$ cat src/rtl/exec_pkg.sv
// Shared types for the execution controller: opcodes, FSM states,
// decoded-control bundle and default widths.
package exec_pkg;

    localparam int PC_W_DEF = 10;
    localparam int IR_W_DEF = 9;

    typedef enum logic [3:0] {
        OP_ADD  = 4'h0,
        OP_ADC  = 4'h1,
        OP_SUB  = 4'h2,
        OP_MOVE = 4'h3,
        OP_AND  = 4'h4,
        OP_OR   = 4'h5,
        OP_XOR  = 4'h6,
        OP_ADDI = 4'h7,
        OP_BNE  = 4'h8,
        OP_BEQ  = 4'h9,
        OP_MOVI = 4'hA,
        OP_CLC  = 4'hB,
        OP_RSV  = 4'hC,
        OP_CMP  = 4'hD,
        OP_HALT = 4'hE,
        OP_NOP  = 4'hF
    } opcode_e;

    typedef enum logic [1:0] {
        S_IDLE,
        S_FETCH,
        S_EXEC,
        S_DONE
    } state_e;

    typedef struct packed {
        logic       a_sel;
        logic       b_sel;
        logic [2:0] rf_raddr;
        logic [2:0] rf_waddr;
        logic       rf_we;
        logic       ld_carry;
        logic       clr_carry;
        logic       ld_eq;
        logic       is_beq;
        logic       is_bne;
        logic       is_halt;
        logic [4:0] lut_idx;
    } dec_t;

endpackage

$ cat src/rtl/exec_ctrl_if.sv
// Controller <-> datapath bus: instruction fetch, branch LUT, ALU and
// register-file controls. master = controller, slave = datapath/memories.
interface exec_ctrl_if
    import exec_pkg::*;
#(
    parameter int PC_W = PC_W_DEF,
    parameter int IR_W = IR_W_DEF
);
    logic [PC_W-1:0] pc;
    logic [IR_W-1:0] instr;
    logic [4:0]      lut_idx;
    logic [PC_W-1:0] lut_target;
    logic [3:0]      alu_cmd;
    logic            a_sel;
    logic            b_sel;
    logic [7:0]      imm;
    logic [2:0]      rf_raddr;
    logic [2:0]      rf_waddr;
    logic            rf_we;
    logic            sc_i;
    logic            sc_o;
    logic            equal;

    modport master (
        output pc, lut_idx, alu_cmd, a_sel, b_sel, imm,
        output rf_raddr, rf_waddr, rf_we, sc_i,
        input  instr, lut_target, sc_o, equal
    );

    modport slave (
        input  pc, lut_idx, alu_cmd, a_sel, b_sel, imm,
        input  rf_raddr, rf_waddr, rf_we, sc_i,
        output instr, lut_target, sc_o, equal
    );

endinterface

$ cat src/rtl/instr_decode.sv
// Combinational decode of the latched instruction into controls.
// Ports: ir (opcode[8:5], field F[4:0]) -> dec (dec_t bundle).
module instr_decode
    import exec_pkg::*;
(
    input  logic [8:0] ir,
    output dec_t       dec
);

    opcode_e    op;
    logic [4:0] f;

    assign op = opcode_e'(ir[8:5]);
    assign f  = ir[4:0];

    always_comb begin
        dec = '0;
        unique case (op)
            OP_ADD, OP_ADC, OP_SUB: begin
                dec.rf_raddr = f[2:0];
                dec.rf_we    = 1'b1;
                dec.ld_carry = 1'b1;
            end
            OP_AND, OP_OR, OP_XOR: begin
                dec.rf_raddr = f[2:0];
                dec.rf_we    = 1'b1;
            end
            OP_MOVE: begin
                dec.rf_waddr = f[2:0];
                dec.rf_we    = 1'b1;
            end
            OP_ADDI: begin
                dec.b_sel    = 1'b1;
                dec.rf_we    = 1'b1;
                dec.ld_carry = 1'b1;
            end
            OP_MOVI: begin
                dec.a_sel = 1'b1;
                dec.rf_we = 1'b1;
            end
            OP_CLC:  dec.clr_carry = 1'b1;
            OP_CMP: begin
                dec.rf_raddr = f[2:0];
                dec.ld_eq    = 1'b1;
            end
            OP_BEQ: begin
                dec.is_beq  = 1'b1;
                dec.lut_idx = f;
            end
            OP_BNE: begin
                dec.is_bne  = 1'b1;
                dec.lut_idx = f;
            end
            OP_HALT: dec.is_halt = 1'b1;
            default: ;
        endcase
    end

endmodule

$ cat src/rtl/exec_ctrl.sv
// Two-cycle (FETCH/EXEC) instruction sequencer with carry/eq flags.
// Ports: clk, reset_n (sync), start, bus (master), busy, done.
module exec_ctrl
    import exec_pkg::*;
#(
    parameter int PC_W = PC_W_DEF,
    parameter int IR_W = IR_W_DEF
) (
    input  logic         clk,
    input  logic         reset_n,
    input  logic         start,
    exec_ctrl_if.master  bus,
    output logic         busy,
    output logic         done
);

    state_e          state_q, state_d;
    logic [PC_W-1:0] pc_q, pc_d;
    logic [IR_W-1:0] ir_q, ir_d;
    logic            carry_q, carry_d;
    logic            eq_q, eq_d;
    logic            in_exec;
    logic            taken;
    dec_t            dec;

    instr_decode u_dec (
        .ir  (ir_q[8:0]),
        .dec (dec)
    );

    always_ff @(posedge clk) begin
        if (!reset_n) begin
            state_q <= S_IDLE;
        end else begin
            state_q <= state_d;
        end
    end

    always_ff @(posedge clk) begin
        if (!reset_n) begin
            pc_q    <= '0;
            ir_q    <= '0;
            carry_q <= 1'b0;
            eq_q    <= 1'b0;
        end else begin
            pc_q    <= pc_d;
            ir_q    <= ir_d;
            carry_q <= carry_d;
            eq_q    <= eq_d;
        end
    end

    assign taken = (dec.is_beq & eq_q) | (dec.is_bne & ~eq_q);

    always_comb begin
        state_d = state_q;
        pc_d    = pc_q;
        ir_d    = ir_q;
        carry_d = carry_q;
        eq_d    = eq_q;
        unique case (state_q)
            S_IDLE, S_DONE: begin
                if (start) begin
                    state_d = S_FETCH;
                    pc_d    = '0;
                    carry_d = 1'b0;
                    eq_d    = 1'b0;
                end
            end
            S_FETCH: begin
                ir_d    = bus.instr;
                state_d = S_EXEC;
            end
            S_EXEC: begin
                if (dec.is_halt) begin
                    state_d = S_DONE;
                end else begin
                    state_d = S_FETCH;
                    pc_d    = taken ? bus.lut_target
                                    : pc_q + PC_W'(1);
                end
                if (dec.ld_carry)  carry_d = bus.sc_o;
                if (dec.clr_carry) carry_d = 1'b0;
                if (dec.ld_eq)     eq_d    = bus.equal;
            end
            default: state_d = S_IDLE;
        endcase
    end

    // Controls are only live in EXEC; a reset arriving during EXEC
    // kills the write in the same cycle, before the edge lands.
    assign in_exec      = (state_q == S_EXEC);
    assign bus.pc       = pc_q;
    assign bus.alu_cmd  = in_exec ? ir_q[8:5] : 4'd0;
    assign bus.a_sel    = in_exec & dec.a_sel;
    assign bus.b_sel    = in_exec & dec.b_sel;
    assign bus.imm      = in_exec ? {3'd0, ir_q[4:0]} : 8'd0;
    assign bus.rf_raddr = in_exec ? dec.rf_raddr : 3'd0;
    assign bus.rf_waddr = in_exec ? dec.rf_waddr : 3'd0;
    assign bus.rf_we    = in_exec & dec.rf_we & reset_n;
    assign bus.lut_idx  = in_exec ? dec.lut_idx : 5'd0;
    assign bus.sc_i     = carry_q;

    assign busy = (state_q == S_FETCH) || (state_q == S_EXEC);
    assign done = (state_q == S_DONE);

endmodule

$ cat src/flat_wrapper.sv
// flat-port wrapper written by rule: the top's interface ports become plain ports
module exec_ctrl_flat import exec_pkg::*;
#(
    parameter int PC_W = PC_W_DEF,
    parameter int IR_W = IR_W_DEF
)
  (clk, reset_n, start, busy, done, bus_pc, bus_lut_idx, bus_alu_cmd, bus_a_sel, bus_b_sel, bus_imm, bus_rf_raddr, bus_rf_waddr, bus_rf_we, bus_sc_i, bus_instr, bus_lut_target, bus_sc_o, bus_equal);
  exec_ctrl_if #(.PC_W(PC_W), .IR_W(IR_W)) bus_i ();
  input  logic clk;
  input  logic reset_n;
  input  logic start;
  output logic busy;
  output logic done;
  output wire logic [$bits(bus_i.pc)-1:0] bus_pc;
  output wire logic [$bits(bus_i.lut_idx)-1:0] bus_lut_idx;
  output wire logic [$bits(bus_i.alu_cmd)-1:0] bus_alu_cmd;
  output wire logic [$bits(bus_i.a_sel)-1:0] bus_a_sel;
  output wire logic [$bits(bus_i.b_sel)-1:0] bus_b_sel;
  output wire logic [$bits(bus_i.imm)-1:0] bus_imm;
  output wire logic [$bits(bus_i.rf_raddr)-1:0] bus_rf_raddr;
  output wire logic [$bits(bus_i.rf_waddr)-1:0] bus_rf_waddr;
  output wire logic [$bits(bus_i.rf_we)-1:0] bus_rf_we;
  output wire logic [$bits(bus_i.sc_i)-1:0] bus_sc_i;
  input wire logic [$bits(bus_i.instr)-1:0] bus_instr;
  input wire logic [$bits(bus_i.lut_target)-1:0] bus_lut_target;
  input wire logic [$bits(bus_i.sc_o)-1:0] bus_sc_o;
  input wire logic [$bits(bus_i.equal)-1:0] bus_equal;
  assign bus_pc = bus_i.pc;
  assign bus_lut_idx = bus_i.lut_idx;
  assign bus_alu_cmd = bus_i.alu_cmd;
  assign bus_a_sel = bus_i.a_sel;
  assign bus_b_sel = bus_i.b_sel;
  assign bus_imm = bus_i.imm;
  assign bus_rf_raddr = bus_i.rf_raddr;
  assign bus_rf_waddr = bus_i.rf_waddr;
  assign bus_rf_we = bus_i.rf_we;
  assign bus_sc_i = bus_i.sc_i;
  assign bus_i.instr = bus_instr;
  assign bus_i.lut_target = bus_lut_target;
  assign bus_i.sc_o = bus_sc_o;
  assign bus_i.equal = bus_equal;
  exec_ctrl #(.PC_W(PC_W), .IR_W(IR_W)) u_core (.clk(clk), .reset_n(reset_n), .start(start), .bus(bus_i), .busy(busy), .done(done));
endmodule
$ cat config.mk
export PLATFORM = ihp-sg13g2
export DESIGN_NAME = exec_ctrl_flat
export DESIGN_NICKNAME = d
export VERILOG_FILES = /design/src/rtl/exec_pkg.sv /design/src/rtl/exec_ctrl_if.sv /design/src/rtl/instr_decode.sv /design/src/rtl/exec_ctrl.sv /design/src/flat_wrapper.sv
export SDC_FILE = /design/constraint.sdc
export NUM_CORES = 1
export LEC_CHECK = 0
export BUFFER_PORTS_ARGS = -buffer_cell sg13g2_buf_4
export CORE_ASPECT_RATIO = 1.1
export CORE_MARGIN = 20
export CORE_UTILIZATION = 50
export CTS_BUF_LIST = sg13g2_buf_16
export DETAILED_ROUTE_END_ITERATION = 6
export PLACE_DENSITY = 0.8
export SYNTH_ARGS = -nofsm -noshare
export SYNTH_HDL_FRONTEND = slang
export SYNTH_SLANG_ARGS = --single-unit
$ cat constraint.sdc
create_clock -name clk -period 1.6 [get_ports clk]
set_input_delay 0.16 -clock clk [delete_from_list [all_inputs] [get_ports clk]]
set_output_delay 0.16 -clock clk [all_outputs]
set_load 0.02 [all_outputs]
; Yosys cells after proc, flatten, opt, wreduce, memory -nomap -nowiden
; Cells that the tools add are included.
[word_totals]
ff_bits = 23
input_bits = 24
output_inout_bits = 39
word_cells = 76
[classes]
add_sub_neg = 1
n_eq_ne = 20
n_mux = 30
bitwise_logic = 8
reduce_logical = 12
[ops]
columns = op, n
row1 = $mux 10, 3
row2 = $eq 4x4->1 const B, 6
row3 = $pmux 10 s2, 1
row4 = $eq 4x3->1 const B, 4
row5 = $mux 5, 3
row6 = $mux 1, 13
row7 = $mux 3, 4
row8 = $add 10x1->10 const B, 1
row9 = $reduce_and 3->1, 3
row10 = $reduce_or 9->1, 1
row11 = $eq 4x2->1 const B, 2
row12 = $reduce_or 7->1, 1
row13 = $and 1x1->1, 6
row14 = $ne 2x2->1 const B, 3
row15 = $pmux 2 s3, 1
row16 = $eq 2x2->1 const B, 2
row17 = $eq 4x1->1 const B, 1
row18 = $logic_not 4->1, 1
row19 = $mux 2, 2
row20 = $mux 4, 1
row21 = $pmux 1 s2, 2
row22 = $reduce_or 2->1, 2
row23 = $reduce_or 4->1, 1
row24 = $ne 3x3->1 const B, 1
row25 = 6 further kinds, 6

; Logic depth before layout (Yosys ltp)
[logic_depth]
word_depth = 7
depth_mapped = 7
mapped_depth_nobuf = 5

; By module
; From an unflattened synthesis, not the netlist that was laid out.
[hier_totals]
hier_cells = 218
area_unflattened_um2 = 3080.5
[modules_own_cells]
columns = module, instances, cells_each, area_per_inst_um2, seq_area_each_um2
row1 = exec_ctrl, 1, 180, 2712.2, 1126.7
row2 = instr_decode, 1, 38, 368.3, 0.0

; Worst setup path before layout
; No wires, ideal clock.
[synth_path]
kind = reg2out
start = register u_core.state_q[1]
end = output port bus_rf_waddr[1]
t_arrival_ns = 0.958
required_ns = 1.440
setup_slack_ns = 0.482
stages_incl_launch_ff = 5
n_path_buf = 1
cell_sequence = dfrbpq_1 -> nor2b_1 -> buf_1 -> nand2_1 -> nor4_1
[synth_via]
elab_chain_len = 2
[synth_rtl]
columns = element, line
row1 = "start, declared", exec_ctrl.sv:17  ; state_e state_q, state_d;
row2 = "start signal, assigned", exec_ctrl.sv:35  ; state_q <= state_d;
row3 = $eq 2x2->1, exec_ctrl.sv:92  ; assign in_exec = (state_q == S_EXEC);
row4 = $mux 3, exec_ctrl.sv:99  ; assign bus.rf_waddr = in_exec ? dec.rf_waddr : 3'd0;
row5 = "end, declared", flat_wrapper.sv:21  ; output wire logic [$bits(bus_i.rf_waddr)-1:0] bus_rf_waddr;
; No other way between the ends.

; Worst setup path in the final report
; Ends and elaborated chain as after synthesis.

==> summary.md <==
| Metric | Value |
|---|---|
| Status | `complete, no violations` |
| Net Sw Frac | `0.175` |
| Root Driver | `buf_16` |
| Tap Count | `0` |
| IO Port Bufs | `59` |
| Area growth, synth to finish | `43.5%` |
| Setup Crit Path Kind | `reg -> out` |
| Sink Count | `23` |
| Worst Path Arrival | `1.21 ns` |
| Final Hold Viols | `0` |
| Clk slew on worst S/H paths | `0.02 ns` |
| Number of global-route vias before repair | `1480` |
| # DRC | `0` |
| Tot Pwr | `1.66 mW` |
| Max Cap Viol | `0` |
| WL/cell | `22.1 µm` |
| CTS Buffer Depth | `2` |
| 1st-pass router iterations | `4` |
| Post-CTS sizing | `0` |
| Post-DP HPWL | `5050 µm` |
| Setup TNS | `0 ns` |
| Global Route Usage Sum | `0.0666` |
| Max Clk Rate | `729 MHz` |
| Sequential power share | `0.500` |
| Max-fanout violation count | `0` |
| Die area | `0.0131 mm²` |
| Final nets | `303` |
| Post-DRT Antenna Nets | `0` |
| Syn_area_per_cell | `14.5 µm²` |
| Mapped Cells | `192` |
| Seq/Total Area, Yosys | `0.405` |
| Cell row count | `19` |
| CTS tree | `done` |
| IO Pins | `63` |
| Vias per Instance | `5.22` |
| Startpoint type of the worst setup path | `flop` |
| Share of layout cells above drive strength 1 | `0.248` |
| CP Data Required Time | `1.44 ns` |
| Largest net degree at the start of global routing | `9` |
| Internal power | `1.37 mW` |
| Initial antenna violation count | `0` |
| Mapped cell area | `0.00279 mm²` |
| Gpl congestion | `0.521` |
| Register-to-register setup slack | `0.31 ns` |
| Ant diodes | `0` |
| Switching power | `0.291 mW` |
| Setup Viol. Count Final | `0` |
| First-pass GRT wire length | `9570 µm` |
| Post-Route WL | `6150 µm` |
| Period utilisation layout | `0.858` |
| Htree depth | `2` |
| Die X | `111 µm` |
| Measured slew at the worst slew-check pin | `0.321 ns` |
| Routed via count | `1450` |
| Final Max Tran Viols | `0` |
| Vert. Die Dim | `118 µm` |
| Pwr per Cell Area | `416 mW/mm²` |
| 1st-iter DRT viols | `80` |
| Max IR drop VDD | `3.45 mV` |
| Core Box Area | `0.00507 mm²` |
| Tightest Hold Check Type | `in -> reg` |
| Clock Skew | `0.000928 ns` |
| Leak pwr | `99.8 nW` |
| Yosys warns | `1` |
| Crit-path max FO | `8` |
| Starting Density | `0.550` |
| Post-CTS Setup Bufs | `0` |
| Inserted Clock Buffers | `5` |
| Finished Layout Cells | `278` |
| CP Capture Type | `output pin` |
| Comb pwr share | `0.121` |
| Final min period | `1.37 ns` |
| Clock share of power | `0.379` |
| Most frequent cells in the layout | `59 x buf_4, 25 x and2_1, 23 x dfrbpq_1, 23 x tiehi, 17 x a21oi_1` |
| Max_slew headroom | `0.872` |
| Unique masters post-synth | `34` |
| Flops & latches, synth | `23` |
| Leading cell type in the layout, fill and taps excluded | `buf_4` |
| CTS Hold Bufs | `0` |
| Placed Cells | `272` |
| Latest clock arrival within the worst-skew pair | `0.13 ns` |
| GR Overflow Total | `0` |
| RSZ-0062 raised after global routing | `false` |
-- through the flow --
| step | hold WS, ns | setup slack [ns] | utilization | instance area (µm²) |
|---|---|---|---|---|
| 6_report | 0.205 | 0.228 | 0.789 | 4000 |
| 5_1_grt | 0.202 | 0.162 | 0.789 | 4000 |
| 3_3_place_gp | 0.288 | 0.344 | 0.743 | 3760 |
| 3_5_place_dp | 0.292 | 0.340 | 0.743 | 3760 |
| 4_1_cts | 0.195 | 0.230 | 0.789 | 4000 |
| 2_1_floorplan | 0.274 | 0.482 | - | 2960 |
-- cell families (layout without fill, tap and decap cells) --
logic type | after synthesis | count (layout) | share of synthesized area
buf+inv | 26 | 88 | 0.0717
mux | 12 | 12 | 0.0782
xor+xnor | 2 | 2 | 0.0104
simple gates | 88 | 88 | 0.294
compound gates | 39 | 39 | 0.135
other cells | 2 | 26 | 0.00521
flops | 23 | 23 | 0.405
-- state kept, by name, indices dropped and copies added, names as in the netlist --
| name | flops |
|---|---|
| u_core.ir_q | 9 |
| u_core.eq_q | 1 |
| u_core.bus.pc | 10 |
| u_core.state_q | 2 |
| u_core.bus.sc_i | 1 |
-- power by group through the flow --
| stage | Combinational (mW) | Sequential (mW) | Clock (mW) |
|---|---|---|---|
| after CTS | 0.202 | 0.831 | 0.637 |
| after floorplan | 0.129 | 0.835 | 0 |
| after global routing | 0.221 | 0.835 | 0.655 |
| after detailed placement | 0.201 | 0.837 | 0 |
| final | 0.202 | 0.832 | 0.630 |
| after global placement | 0.200 | 0.837 | 0 |
-- Yosys cell counts --
library cell,n,share of area
buf_8,1,0.0085
nor3_1,9,0.029
nor4_2,1,0.0078
nand3b_1,1,0.0046
mux2_1,12,0.078
nor2b_1,4,0.013
o21ai_1,15,0.049
nor4_1,4,0.016
a221oi_1,1,0.0052
or2_1,1,0.0033
tiehi,1,0.0026
a21oi_1,17,0.055
or3_1,1,0.0046
tielo,1,0.0026
inv_4,1,0.0039
nor2_2,1,0.0039
nand4_1,1,0.0039
nand2_1,14,0.036
nor2_1,10,0.026
nand3_1,3,0.0098
buf_4,1,0.0052
a22oi_1,2,0.0078
dfrbpq_1,23,0.40
and4_1,3,0.016
nor3_2,1,0.0059
and2_1,25,0.081
buf_2,3,0.0098
xor2_1,2,0.010
and3_1,2,0.0091
nor2b_2,1,0.0046
buf_1,8,0.021
nand2b_1,6,0.020
a21o_1,4,0.018
inv_1,12,0.023
-- critical path: stages (launching register included) --
cell and delay [ns]:
dfrbpq_1 0.25, nor2b_1 0.30, nand2_1 0.19, nor4_1 0.18, buf_4 0.16
-- layer usage --
| metal | vias up | routed length, µm | part of all wire | GRT usage |
|---|---|---|---|---|
| Metal3 | 14 | 2650 | 0.43 | 0.101 |
| Metal2 | 625 | 3440 | 0.56 | 0.175 |
| Metal5 | - | 0 | 0 | 0 |
| Metal1 | 811 | - | - | - |
| Metal4 | 0 | 60 | 0.0098 | 0 |
-- path summary, 6_finish.rpt --
check                                      start                            end  cells after the start
setup / recovery  u_core.state_q[1]$_SDFFE_PN0P_                bus_rf_waddr[1]                      4
hold / removal                           reset_n    u_core.ir_q[1]$_SDFFE_PN0P_                      2
setup reg to reg  u_core.state_q[1]$_SDFFE_PN0P_  u_core.bus.pc[2]$_SDFFE_PN0P_                      6
hold reg to reg     u_core.bus.sc_i$_SDFFE_PN0P_   u_core.bus.sc_i$_SDFFE_PN0P_                      2
-- layout make-up --
type	instances	area, µm²
fill	221	1070
sequential	23	1130
timing repair buffer	69	929
tie	26	189
clock inverter	1	5.44
multi-input combinational	141	1440
inverter	13	76.2
clock buffer	5	227
(Power assumes the default switching activity.)
